==> src/rtl/bp_fpga_host_io_exerciser_pkg.sv <==
// Purpose: shared types and constants for the FPGA host I/O exerciser.
// Latency: n/a (types, constants and a combinational helper only).
// Backpressure: n/a.
// Contents: generator state enum, a compact I/O message layout (header + 64b data),
// message type / size encodings, default putchar address and a size-mask helper.
package bp_fpga_host_exerciser_pkg;

    localparam int paddr_width_gp = 40;
    localparam int data_width_gp  = 64;

    typedef enum logic [1:0] {
        e_ready = 2'd0,
        e_send  = 2'd1,
        e_drain = 2'd2
    } bp_fpga_host_exerciser_state_e;

    // Message type / subop / size encodings used on the I/O links
    localparam logic [3:0] msg_uc_rd_gp     = 4'd0;
    localparam logic [3:0] msg_uc_wr_gp     = 4'd1;
    localparam logic [3:0] subop_store_gp   = 4'd0;

    localparam logic [paddr_width_gp-1:0] default_putchar_addr_gp = 40'h00_0010_1000;

    typedef struct packed {
        logic [3:0]                msg_type;
        logic [3:0]                subop;
        logic [paddr_width_gp-1:0] addr;
        logic [2:0]                size;     // log2 of bytes
    } bp_io_hdr_s;

    typedef struct packed {
        bp_io_hdr_s               hdr;
        logic [data_width_gp-1:0] data;
    } bp_io_msg_s;

    // Byte-lane mask for a log2-bytes size; anything >= 8 bytes keeps the full word.
    function automatic logic [data_width_gp-1:0] size_mask(input logic [2:0] size);
        logic [data_width_gp-1:0] mask;
        case (size)
            3'd0:    mask = 64'h0000_0000_0000_00FF;
            3'd1:    mask = 64'h0000_0000_0000_FFFF;
            3'd2:    mask = 64'h0000_0000_FFFF_FFFF;
            default: mask = 64'hFFFF_FFFF_FFFF_FFFF;
        endcase
        return mask;
    endfunction

endpackage

==> src/rtl/bp_fpga_host_io_exerciser_if.sv <==
// Purpose: one valid/ready message channel of the host I/O links.
// Latency: n/a (wires only).
// Backpressure: ready_and from the slave; on yumi-style channels the slave drives it as yumi.
// Ports: v, msg (master -> slave), ready_and (slave -> master).
interface bp_fpga_host_io_exerciser_if;
    import bp_fpga_host_exerciser_pkg::*;

    logic       v;
    bp_io_msg_s msg;
    logic       ready_and;

    modport master (output v, output msg, input  ready_and);
    modport slave  (input  v, input  msg, output ready_and);
endinterface

==> src/rtl/bp_fpga_host_io_exerciser_debounce.sv <==
// Purpose: push-button synchroniser + debouncer producing a one-cycle rising-edge trigger.
// Latency: trigger fires 2 + debounce_cycles_p cycles after a clean rising edge on data_i.
// Backpressure: none; the trigger is a pulse and is dropped if nobody consumes it.
// Ports: clk_i, reset_i (async active-high), data_i (raw button), trigger_o (1-cycle pulse).
module bp_fpga_host_debounce #(
    parameter int debounce_cycles_p = 1000000
) (
    input  logic clk_i,
    input  logic reset_i,
    input  logic data_i,
    output logic trigger_o
);
    localparam int cnt_w_lp = $clog2(debounce_cycles_p + 1);
    localparam logic [cnt_w_lp-1:0] cnt_last_lp = cnt_w_lp'(debounce_cycles_p - 1);

    logic                sync1_q, sync1_d;
    logic                sync2_q, sync2_d;
    logic                level_q, level_d;
    logic                trigger_q, trigger_d;
    logic [cnt_w_lp-1:0] cnt_q, cnt_d;

    // The counter only runs while the synchronised sample disagrees with the
    // accepted level, so any glitch back to the old level restarts the count.
    always_comb begin
        sync1_d   = data_i;
        sync2_d   = sync1_q;
        level_d   = level_q;
        cnt_d     = '0;
        trigger_d = 1'b0;
        if (sync2_q != level_q) begin
            if (cnt_q == cnt_last_lp) begin
                level_d   = sync2_q;
                trigger_d = sync2_q;
            end else begin
                cnt_d = cnt_q + 1'b1;
            end
        end
    end

    always_ff @(posedge clk_i or posedge reset_i) begin
        if (reset_i) begin
            sync1_q   <= 1'b0;
            sync2_q   <= 1'b0;
            level_q   <= 1'b0;
            trigger_q <= 1'b0;
            cnt_q     <= '0;
        end else begin
            sync1_q   <= sync1_d;
            sync2_q   <= sync2_d;
            level_q   <= level_d;
            trigger_q <= trigger_d;
            cnt_q     <= cnt_d;
        end
    end

    assign trigger_o = trigger_q;

endmodule

==> src/rtl/bp_fpga_host_io_exerciser.sv <==
// Purpose: bring-up exerciser: button-triggered putchar store bursts toward the host, plus a
//          register-file responder for host commands.
// Latency: store v rises 1 cycle after trigger; responder answers 1 cycle after cmd yumi.
// Backpressure: stores stall on ready_and / outstanding limit; responder holds a 1-entry
//               buffer and stops yumi'ing host commands while it is full and not drained.
// Ports: clk_i, reset_i, send_i, burst_len_i, io_cmd_o/io_resp_i (host-bound link),
//        io_cmd_i/io_resp_o (host-originated link), busy_o, error_o, sent_count_o.
module bp_fpga_host_io_exerciser
    import bp_fpga_host_exerciser_pkg::*;
#(
    parameter int                        debounce_cycles_p = 1000000,
    parameter int                        max_burst_p       = 255,
    parameter int                        max_outstanding_p = 4,
    parameter int                        store_size_p      = 0,
    parameter int                        reg_els_p         = 8,
    parameter logic [paddr_width_gp-1:0] putchar_addr_p    = default_putchar_addr_gp,
    localparam int                       len_w_lp          = $clog2(max_burst_p + 1)
) (
    input  logic                         clk_i,
    input  logic                         reset_i,
    input  logic                         send_i,
    input  logic [len_w_lp-1:0]          burst_len_i,
    bp_fpga_host_io_exerciser_if.master  io_cmd_o,
    bp_fpga_host_io_exerciser_if.slave   io_resp_i,
    bp_fpga_host_io_exerciser_if.slave   io_cmd_i,
    bp_fpga_host_io_exerciser_if.master  io_resp_o,
    output logic                         busy_o,
    output logic                         error_o,
    output logic [15:0]                  sent_count_o
);
    localparam int out_w_lp      = $clog2(max_outstanding_p + 1);
    localparam int store_bits_lp = 8 << store_size_p;
    localparam int reg_idx_w_lp  = $clog2(reg_els_p);
    localparam logic [out_w_lp-1:0] out_max_lp = out_w_lp'(max_outstanding_p);

    // ---------------- debounce ----------------
    logic trigger;

    bp_fpga_host_debounce #(.debounce_cycles_p(debounce_cycles_p)) debounce (
        .clk_i     (clk_i),
        .reset_i   (reset_i),
        .data_i    (send_i),
        .trigger_o (trigger)
    );

    // ---------------- generator FSM ----------------
    bp_fpga_host_exerciser_state_e state_q, state_d;
    logic [len_w_lp-1:0]      remaining_q, remaining_d;
    logic [store_bits_lp-1:0] data_q, data_d;
    logic [15:0]              sent_q, sent_d;
    logic [out_w_lp-1:0]      outstanding_q, outstanding_d;
    logic                     error_q, error_d;

    logic cmd_v, busy, cmd_accept, resp_yumi, bad_cmd;

    // Yumis are gated by reset so every output reads 0 while reset is held.
    assign cmd_accept = cmd_v & io_cmd_o.ready_and;
    assign resp_yumi  = io_resp_i.v & ~reset_i;

    always_ff @(posedge clk_i or posedge reset_i) begin
        if (reset_i) state_q <= e_ready;
        else         state_q <= state_d;
    end

    always_comb begin
        state_d = state_q;
        unique case (state_q)
            e_ready: if (trigger && (burst_len_i != '0)) state_d = e_send;
            e_send:  if (cmd_accept && (remaining_q == len_w_lp'(1))) state_d = e_drain;
            e_drain: if (outstanding_q == '0) state_d = e_ready;
            default: state_d = e_ready;
        endcase
    end

    always_comb begin
        cmd_v = (state_q == e_send) && (outstanding_q < out_max_lp);
        busy  = (state_q != e_ready);
    end

    always_comb begin
        remaining_d   = remaining_q;
        data_d        = data_q;
        sent_d        = sent_q;
        outstanding_d = outstanding_q;
        error_d       = error_q | bad_cmd;
        if ((state_q == e_ready) && trigger && (burst_len_i != '0)) remaining_d = burst_len_i;
        if (cmd_accept) begin
            data_d      = data_q + 1'b1;
            remaining_d = remaining_q - 1'b1;
            sent_d      = sent_q + 16'd1;
        end
        // A response with nothing outstanding is unsolicited: flag it, keep the counter at 0.
        unique case ({cmd_accept, resp_yumi})
            2'b10: outstanding_d = outstanding_q + 1'b1;
            2'b01: begin
                if (outstanding_q == '0) error_d = 1'b1;
                else                     outstanding_d = outstanding_q - 1'b1;
            end
            2'b11: if (outstanding_q == '0) error_d = 1'b1;
            default: ;
        endcase
    end

    always_ff @(posedge clk_i or posedge reset_i) begin
        if (reset_i) begin
            remaining_q   <= '0;
            data_q        <= '0;
            sent_q        <= '0;
            outstanding_q <= '0;
            error_q       <= 1'b0;
        end else begin
            remaining_q   <= remaining_d;
            data_q        <= data_d;
            sent_q        <= sent_d;
            outstanding_q <= outstanding_d;
            error_q       <= error_d;
        end
    end

    // Command is forced to zero while idle so the link is quiet outside a burst.
    always_comb begin
        io_cmd_o.v   = cmd_v;
        io_cmd_o.msg = '0;
        if (cmd_v) begin
            io_cmd_o.msg.hdr.msg_type = msg_uc_wr_gp;
            io_cmd_o.msg.hdr.subop    = subop_store_gp;
            io_cmd_o.msg.hdr.addr     = putchar_addr_p;
            io_cmd_o.msg.hdr.size     = 3'(store_size_p);
            io_cmd_o.msg.data         = {(data_width_gp / store_bits_lp){data_q}};
        end
    end

    assign io_resp_i.ready_and = resp_yumi;
    assign busy_o              = busy;
    assign error_o             = error_q;
    assign sent_count_o        = sent_q;

    // ---------------- responder ----------------
    logic                     buf_v_q, buf_v_d;
    bp_io_msg_s               buf_msg_q, buf_msg_d;
    logic [data_width_gp-1:0] reg_q [reg_els_p];
    logic [data_width_gp-1:0] reg_d [reg_els_p];
    logic                     cmd_yumi;
    logic [reg_idx_w_lp-1:0]  reg_idx;
    logic [data_width_gp-1:0] mask;

    assign cmd_yumi = io_cmd_i.v & (~buf_v_q | io_resp_o.ready_and) & ~reset_i;
    assign reg_idx  = io_cmd_i.msg.hdr.addr[3 +: reg_idx_w_lp];
    assign mask     = size_mask(io_cmd_i.msg.hdr.size);

    always_comb begin
        buf_v_d   = buf_v_q;
        buf_msg_d = buf_msg_q;
        reg_d     = reg_q;
        bad_cmd   = 1'b0;
        if (buf_v_q && io_resp_o.ready_and) buf_v_d = 1'b0;
        if (cmd_yumi) begin
            buf_v_d        = 1'b1;
            buf_msg_d.hdr  = io_cmd_i.msg.hdr;
            buf_msg_d.data = '0;
            case (io_cmd_i.msg.hdr.msg_type)
                msg_uc_rd_gp: buf_msg_d.data = reg_q[reg_idx] & mask;
                msg_uc_wr_gp: reg_d[reg_idx] = io_cmd_i.msg.data & mask;
                default:      bad_cmd        = 1'b1;
            endcase
        end
    end

    always_ff @(posedge clk_i or posedge reset_i) begin
        if (reset_i) begin
            buf_v_q   <= 1'b0;
            buf_msg_q <= '0;
            for (int i = 0; i < reg_els_p; i++) reg_q[i] <= '0;
        end else begin
            buf_v_q   <= buf_v_d;
            buf_msg_q <= buf_msg_d;
            for (int i = 0; i < reg_els_p; i++) reg_q[i] <= reg_d[i];
        end
    end

    assign io_cmd_i.ready_and = cmd_yumi;
    assign io_resp_o.v        = buf_v_q;
    assign io_resp_o.msg      = buf_msg_q;

endmodule

==> src/flat_wrapper.sv <==
// flat-port wrapper written by rule: the top's interface ports become plain ports
module bp_fpga_host_io_exerciser_flat import bp_fpga_host_exerciser_pkg::*;
#(
    parameter int                        debounce_cycles_p = 1000000,
    parameter int                        max_burst_p       = 255,
    parameter int                        max_outstanding_p = 4,
    parameter int                        store_size_p      = 0,
    parameter int                        reg_els_p         = 8,
    parameter logic [paddr_width_gp-1:0] putchar_addr_p    = default_putchar_addr_gp,
    localparam int                       len_w_lp          = $clog2(max_burst_p + 1)
)
  (clk_i, reset_i, send_i, burst_len_i, busy_o, error_o, sent_count_o, io_cmd_o_v, io_cmd_o_msg, io_cmd_o_ready_and, io_resp_i_v, io_resp_i_msg, io_resp_i_ready_and, io_cmd_i_v, io_cmd_i_msg, io_cmd_i_ready_and, io_resp_o_v, io_resp_o_msg, io_resp_o_ready_and);
  bp_fpga_host_io_exerciser_if io_cmd_o_i ();
  bp_fpga_host_io_exerciser_if io_resp_i_i ();
  bp_fpga_host_io_exerciser_if io_cmd_i_i ();
  bp_fpga_host_io_exerciser_if io_resp_o_i ();
  input  logic clk_i;
  input  logic reset_i;
  input  logic send_i;
  input  logic [len_w_lp-1:0] burst_len_i;
  output logic busy_o;
  output logic error_o;
  output logic [15:0] sent_count_o;
  output wire logic [$bits(io_cmd_o_i.v)-1:0] io_cmd_o_v;
  output wire logic [$bits(io_cmd_o_i.msg)-1:0] io_cmd_o_msg;
  input wire logic [$bits(io_cmd_o_i.ready_and)-1:0] io_cmd_o_ready_and;
  input wire logic [$bits(io_resp_i_i.v)-1:0] io_resp_i_v;
  input wire logic [$bits(io_resp_i_i.msg)-1:0] io_resp_i_msg;
  output wire logic [$bits(io_resp_i_i.ready_and)-1:0] io_resp_i_ready_and;
  input wire logic [$bits(io_cmd_i_i.v)-1:0] io_cmd_i_v;
  input wire logic [$bits(io_cmd_i_i.msg)-1:0] io_cmd_i_msg;
  output wire logic [$bits(io_cmd_i_i.ready_and)-1:0] io_cmd_i_ready_and;
  output wire logic [$bits(io_resp_o_i.v)-1:0] io_resp_o_v;
  output wire logic [$bits(io_resp_o_i.msg)-1:0] io_resp_o_msg;
  input wire logic [$bits(io_resp_o_i.ready_and)-1:0] io_resp_o_ready_and;
  assign io_cmd_o_v = io_cmd_o_i.v;
  assign io_cmd_o_msg = io_cmd_o_i.msg;
  assign io_cmd_o_i.ready_and = io_cmd_o_ready_and;
  assign io_resp_i_i.v = io_resp_i_v;
  assign io_resp_i_i.msg = io_resp_i_msg;
  assign io_resp_i_ready_and = io_resp_i_i.ready_and;
  assign io_cmd_i_i.v = io_cmd_i_v;
  assign io_cmd_i_i.msg = io_cmd_i_msg;
  assign io_cmd_i_ready_and = io_cmd_i_i.ready_and;
  assign io_resp_o_v = io_resp_o_i.v;
  assign io_resp_o_msg = io_resp_o_i.msg;
  assign io_resp_o_i.ready_and = io_resp_o_ready_and;
  bp_fpga_host_io_exerciser #(.debounce_cycles_p(debounce_cycles_p), .max_burst_p(max_burst_p), .max_outstanding_p(max_outstanding_p), .store_size_p(store_size_p), .reg_els_p(reg_els_p), .putchar_addr_p(putchar_addr_p)) u_core (.clk_i(clk_i), .reset_i(reset_i), .send_i(send_i), .burst_len_i(burst_len_i), .io_cmd_o(io_cmd_o_i), .io_resp_i(io_resp_i_i), .io_cmd_i(io_cmd_i_i), .io_resp_o(io_resp_o_i), .busy_o(busy_o), .error_o(error_o), .sent_count_o(sent_count_o));
endmodule
==> config.mk <==
export PLATFORM = ihp-sg13g2
export DESIGN_NAME = bp_fpga_host_io_exerciser_flat
export DESIGN_NICKNAME = d
export VERILOG_FILES = /design/src/rtl/bp_fpga_host_io_exerciser_pkg.sv /design/src/rtl/bp_fpga_host_io_exerciser_if.sv /design/src/rtl/bp_fpga_host_io_exerciser_debounce.sv /design/src/rtl/bp_fpga_host_io_exerciser.sv /design/src/flat_wrapper.sv
export SDC_FILE = /design/constraint.sdc
export NUM_CORES = 2
export LEC_CHECK = 0
export BUFFER_PORTS_ARGS = -buffer_cell sg13g2_buf_2
export CAP_MARGIN = 20
export CORE_MARGIN = 24
export CORE_UTILIZATION = 45
export DETAILED_ROUTE_END_ITERATION = 10
export GPL_TIMING_DRIVEN = 0
export PLACE_DENSITY_LB_ADDON = 0.3
export SYNTH_ARGS = -nofsm -noshare
export SYNTH_HDL_FRONTEND = slang
export SYNTH_SLANG_ARGS = --single-unit
==> constraint.sdc <==
create_clock -name clk_i -period 32.6 [get_ports clk_i]
set_clock_uncertainty 0.2 [all_clocks]
set_input_delay 3.26 -clock clk_i [delete_from_list [all_inputs] [get_ports clk_i]]
set_output_delay 3.26 -clock clk_i [all_outputs]
set_load 0.01 [all_outputs]
# After elaboration in Yosys (flattened, before gate mapping)
# Index checks and enable logic that the tools add are counted.
# Widths: inputs -> output; s select.
# op_classes
muxes,27
n_eq_ne,15
addsub,6
order_cmp,3
bitwise_logic,11
reduce_logical,22
# ops
operator,count
$bwmux 512,1
$mux 64,4
$bmux 64 s3,1
$demux 64 s3,1
$pmux 64 s3,1
$and 64x64->64,2
$mux 112,1
$mux 20,2
$add 20x1->20 const B,1
$eq 20x20->1 const B,1
$add 16x1->16 const B,1
$mux 8,2
$add 8x1->8 const B,1
$eq 8x1->1 const B,1
$mux 1,8
$reduce_bool 2->1,4
$reduce_bool 8->1,1
$sub 8x1->8 const B,1
$logic_and 1x1->1,7
$eq 2x2->1 const B,3
$logic_not 3->1,2
$mux 2,3
$ne 2x1->1 const B,3
$pmux 2 s3,1
other kinds (22),31
# word_totals
elab_cells,109
output_inout_bits,252
input_bits,245
reg_bits,690

# Logic depth before layout (Yosys ltp)
# logic_depth
word_depth,8
depth_mapped,11

# Hierarchy
# A second synthesis with hierarchy kept.
# unflattened
hier_cells,2967
area_unflattened_um2,57344.9
# modules_own_cells
module,n_inst,area_each_um2,cells_per_inst
bp_fpga_host_io_exerciser,1,55249.2,2853
bp_fpga_host_debounce,1,2095.6,114

# Least setup slack after synthesis
# No wires, ideal clock.
# synth_timing
path_kind,input-to-output
start,input reset_i
end,output io_resp_i_ready_and
setup_slack_ns,14.428
path_stages,3
required_ns,29.140
t_arrival_ns,14.712
path_cell_list,inv_1 -> nand2_1 -> inv_1
# synth_between
elab_chain_cells,2
# synth_rtl
item,line_no,rtl
start: declaration,flat_wrapper.sv:18,input logic reset_i;
$not 1->1,bp_fpga_host_io_exerciser.sv:58,assign resp_yumi = io_resp_i.v & ~reset_i;
$and 1x1->1,bp_fpga_host_io_exerciser.sv:58,
end: declaration,flat_wrapper.sv:29,output wire logic [$bits(io_resp_i_i.ready_and)-1:0] io_resp_i_ready_and;
# Every way passes these cells.

# Worst setup path in the final report
# Same ends and word-level chain as after synthesis.

==> run_results.csv <==
group,metric,value,unit
status,run_status,"finished with violations",
status,violations,"fanout limit",
timing,rsz0062_at_grt,"no",
timing,max_freq,0.117,GHz
timing,worstMarginPinSlew,0.632,ns
timing,setup_total_negative_slack,0,ns
place,globalplace.congestion,0.594,
route,viasPerCell,6.87,
floorplan,die_x,406,um
route,route.metal4.wl,9620,um
logic_synthesis,yosysWarningCount,1,
grt,grt_start_max_net_pins,17,
final_layout,utilization,53.8,%
clock_network,clock_tree.root_cell,"buf_16",
logic_synthesis,synth_area_leader_cell,"dfrbpq_1",
logic_synthesis,largest_family_of_logic_cells_by_synthesized_area,"compound AO/OA/AOI/OAI gates",
floorplan,floorplan.initialDensity,45.4,%
final_layout,mostFrequentLayoutCells,"dfrbpq_1 (690), nand2_1 (601), o21ai_1 (540)",
clock_network,cts-buffers-inserted,104,
clock_network,clk-insertion-delay-late,0.36,ns
grt,first_global_vias,26200,
clock_network,clock_sinks,690,
min_path,hold_depth,1,
logic_synthesis,synth-main-ff-cell,"dfrbpq_1",
critical_path,crit-reg2reg-capture,"u_core.reg_q[450]$_DFFE_PP0P_",
final_layout,final_net_count,3986,
final_layout,area_of_the_multi_input_gates,19400,sq um
final_layout,register_area,33800,sq um
timing,final-hold-violation-count,0,
timing,finalMaxSlewViolations,0,
clock_network,cts-resized-gates,0,
critical_path,startpoint_type,"input port",
clock_network,htree_num_levels,4,
timing,timing.final.setup_violations,0,
critical_path,setup.worst_path.end_class,"primary output",
critical_path,crit_type,"in2out",
critical_path,path_delay_family,"buffers and inverters",
timing,max_slew_margin_vs_limit,74.8,%
route,metal3WireLength,79300,um
critical_path,critical_path.reg2reg.startpoint,"u_core.io_resp_o.v$_DFFE_PP0P_",
logic_synthesis,netlist-cell-type-count,38,
clock_network,ctsLongestPathBuffers,3,
clock_network,cts_clock_pin_slew_for_the_worst_setup_and_hold_paths,0.02,ns
place,dp_hpwl,125000,um
critical_path,r2r_setup_slack,30.33,ns
critical_path,crit_arrival,5.09,ns
floorplan,num_tap_cells,0,
floorplan,io-pin-count,497,
power,power_density,30.6,nW/um^2
logic_synthesis,yosys-mux-area-fraction,9.38,%
floorplan,die-height,406,um
critical_path,worst-endpoint-required,29.14,ns
timing,post-route-min-period,8.55,ns
route,routedWlPerCell,43.5,um
critical_path,endpoint,"io_resp_i_ready_and",
timing,layout_worst_path_cycle_share,26.2,%
critical_path,critical_path.slowest_cell,"buf_1",
route,drtIter0Drc,1924,
critical_path,cpPeakStageDelay,0.25,ns
place,input_output_buffers,322,
logic_synthesis,yosysSeqAreaShare,58.6,%
logic_synthesis,syn_area,57700,sq um
power,ir_drop,0.000852,V
logic_synthesis,synth_seq_cells,690,
clock_network,cts_setup_buffers,0,
grt,antenna_found_initial,0,
grt,grt.total_usage,12.5,%
route,drt-metal2-wl,73300,um
route,postRouteWirelength,163000,um
clock_network,clock_tree_from_tritoncts,"built",
place,placed_cell_area,63200,sq um
timing,max_fanout_violation_count,1,
route,drtPass1Iterations,5,
final_layout,final_area,68400,sq um
final_layout,final_common_cell,"dfrbpq_1",
critical_path,crit_path_cell_trace,"buf_2, inv_1, buf_1, buf_1, buf_1, buf_1, buf_1, buf_1, nand2_1, inv_1, buf_2",
logic_synthesis,post-synth-top-area-fraction,58.6,%
min_path,worstHoldPathType,"reg2reg",
critical_path,worstPathMaxFanout,8,
final_layout,syn_to_final_growth,18.5,%
floorplan,dieArea,165000,sq um
final_layout,n_antenna_cell,0,
floorplan,core_footprint,127000,sq um
floorplan,std_cell_rows,94,
critical_path,start_point_of_the_critical_path,"reset_i",
final_layout,fillers,6748,
power,static-leakage-power,4150,nW
logic_synthesis,post_synth_main_area_contributors,"dfrbpq_1 (59%), o21ai_1 (8.5%), nand2_1 (7.6%)",
logic_synthesis,synthCells,2957,
final_layout,share_of_final_layout_standard_cells_stronger_than_drive_strength_1,17.4,%
logic_synthesis,syn_area_per_cell,19.5,sq um
route,drt.antenna.violating_nets,0,
logic_synthesis,synth_compound_area_share,12.1,%
critical_path,critical_path.n_buffers_inverters,10,
critical_path,worst_path_depth,11,
critical_path,worstRegToRegCells,12,
logic_synthesis,synthSimpleGateAreaFrac,11.0,%
route,vias,25800,
run,max-cap-violations,0,
logic_synthesis,synth_xor_area_share,1.11,%
route,drt_drc_violations_left,0,
grt,grt_pass1_wl,229000,um
grt,grt_overflow_total,0,
critical_path,path_common_cell,"buf_1",
## area by class of cell
class	instances	area share, %
inverters	33	0.295
clock buffers	114	7.56
multi-input cells	1820	28.3
plain buffers	413	6.31
tie cells	48	0.510
flip-flops and latches	690	49.4
repair buffers	631	7.57
## how the worst min path moves through the flow
stage,startpoint,to,slack [ns]
3_3_place_gp,u_core.debounce.sync1_q$_DFF_PP0_,u_core.debounce.sync2_q$_DFF_PP0_,-0.01
2_1_floorplan,u_core.debounce.sync1_q$_DFF_PP0_,u_core.debounce.sync2_q$_DFF_PP0_,-0.02
3_5_place_dp,u_core.debounce.sync1_q$_DFF_PP0_,u_core.debounce.sync2_q$_DFF_PP0_,-0.02
6_report,u_core.sent_count_o[15]$_DFFE_PP0P_,u_core.sent_count_o[15]$_DFFE_PP0P_,0.07
4_1_cts,u_core.debounce.sync1_q$_DFF_PP0_,u_core.debounce.sync2_q$_DFF_PP0_,0.01
5_1_grt,u_core.reg_q[331]$_DFFE_PP0P_,u_core.reg_q[331]$_DFFE_PP0P_,0.09
## routing by layer
| layer | vias to the layer above | track usage [%] | part of all wire [%] |
|---|---|---|---|
| Metal5 | - | 0.214 | 0.61 |
| Metal4 | 44 | 0.848 | 5.9 |
| Metal1 | 12200 | - | - |
| Metal3 | 994 | 21.9 | 49 |
| Metal2 | 12500 | 27.6 | 45 |
## state kept, by name, indices dropped and copies added, names as in the netlist
register                   flops
u_core.io_resp_o.msg         115
u_core.state_q                 2
u_core.debounce.trigger_o      1
u_core.remaining_q             8
u_core.debounce.level_q        1
u_core.data_q                  8
u_core.sent_count_o           16
u_core.error_o                 1
u_core.debounce.sync2_q        1
u_core.debounce.sync1_q        1
u_core.io_resp_o.v             1
u_core.reg_q                 512
u_core.outstanding_q           3
u_core.debounce.cnt_q         20
## synthesized netlist by cell type (2+ instances only)
cell type and number:
buf_4 74, xor2_1 21, nand3_1 23, nor4_1 5, nand2b_1 7, a21oi_1 78, inv_1 29, and2_1 59
dfrbpq_1 690, a22oi_1 69, nand2_1 601, nor2b_1 7, a21o_1 9, and4_1 4, o21ai_1 540, buf_8 37
nand4_1 22, a221oi_1 35, buf_1 206, nor4_2 2, mux2_1 168, nor3_1 10, xnor2_1 23, or2_1 6
buf_2 96, nor2_1 59, and3_1 4, inv_2 2, mux4_1 62
## power breakdown
group / internal, mW / switching [mW] / total, mW
Sequential: 1.19 / 0.0108 / 1.20
Clock: 0.507 / 0.262 / 0.772
Combinational: 0.0468 / 0.0710 / 0.118
## logic make-up (layout without fill, tap and decap cells)
family	after synthesis	after routing
other cells	1	48
compound gates	732	732
mux	230	230
buf+inv	446	1191
flops	690	690
xor+xnor	44	44
simple gates	814	814
## stage by stage
step / power (mW) / worst slack [ns] / std cells / hold slack, ns
floorplan: 1.31 / 14.43 / 3004 / -0.0164
global placement: 1.38 / 9.06 / 3326 / -0.0131
detailed placement: 1.32 / 23.95 / 3634 / -0.0158
CTS: 2.08 / 23.94 / 3748 / 0.0108
global route: 2.12 / 23.85 / 3749 / 0.0904
finish: 2.09 / 24.05 / 3749 / 0.0743
## repair_timing
item                                   4_1_cts  5_1_grt
hold buffers                                 0        1
endpoints found under the hold margin        0        1
setup endpoints to repair                    0        0
## worst register-to-register path: cells and delay by family (launching register included)
family                 cells  stage delay (ns)
and+or+nand+nor            3             0.41
muxes                      1             0.23
buffers and inverters      8             1.10
DFF                        1             0.19
Note: power is estimated with default switching activity, not from simulation.
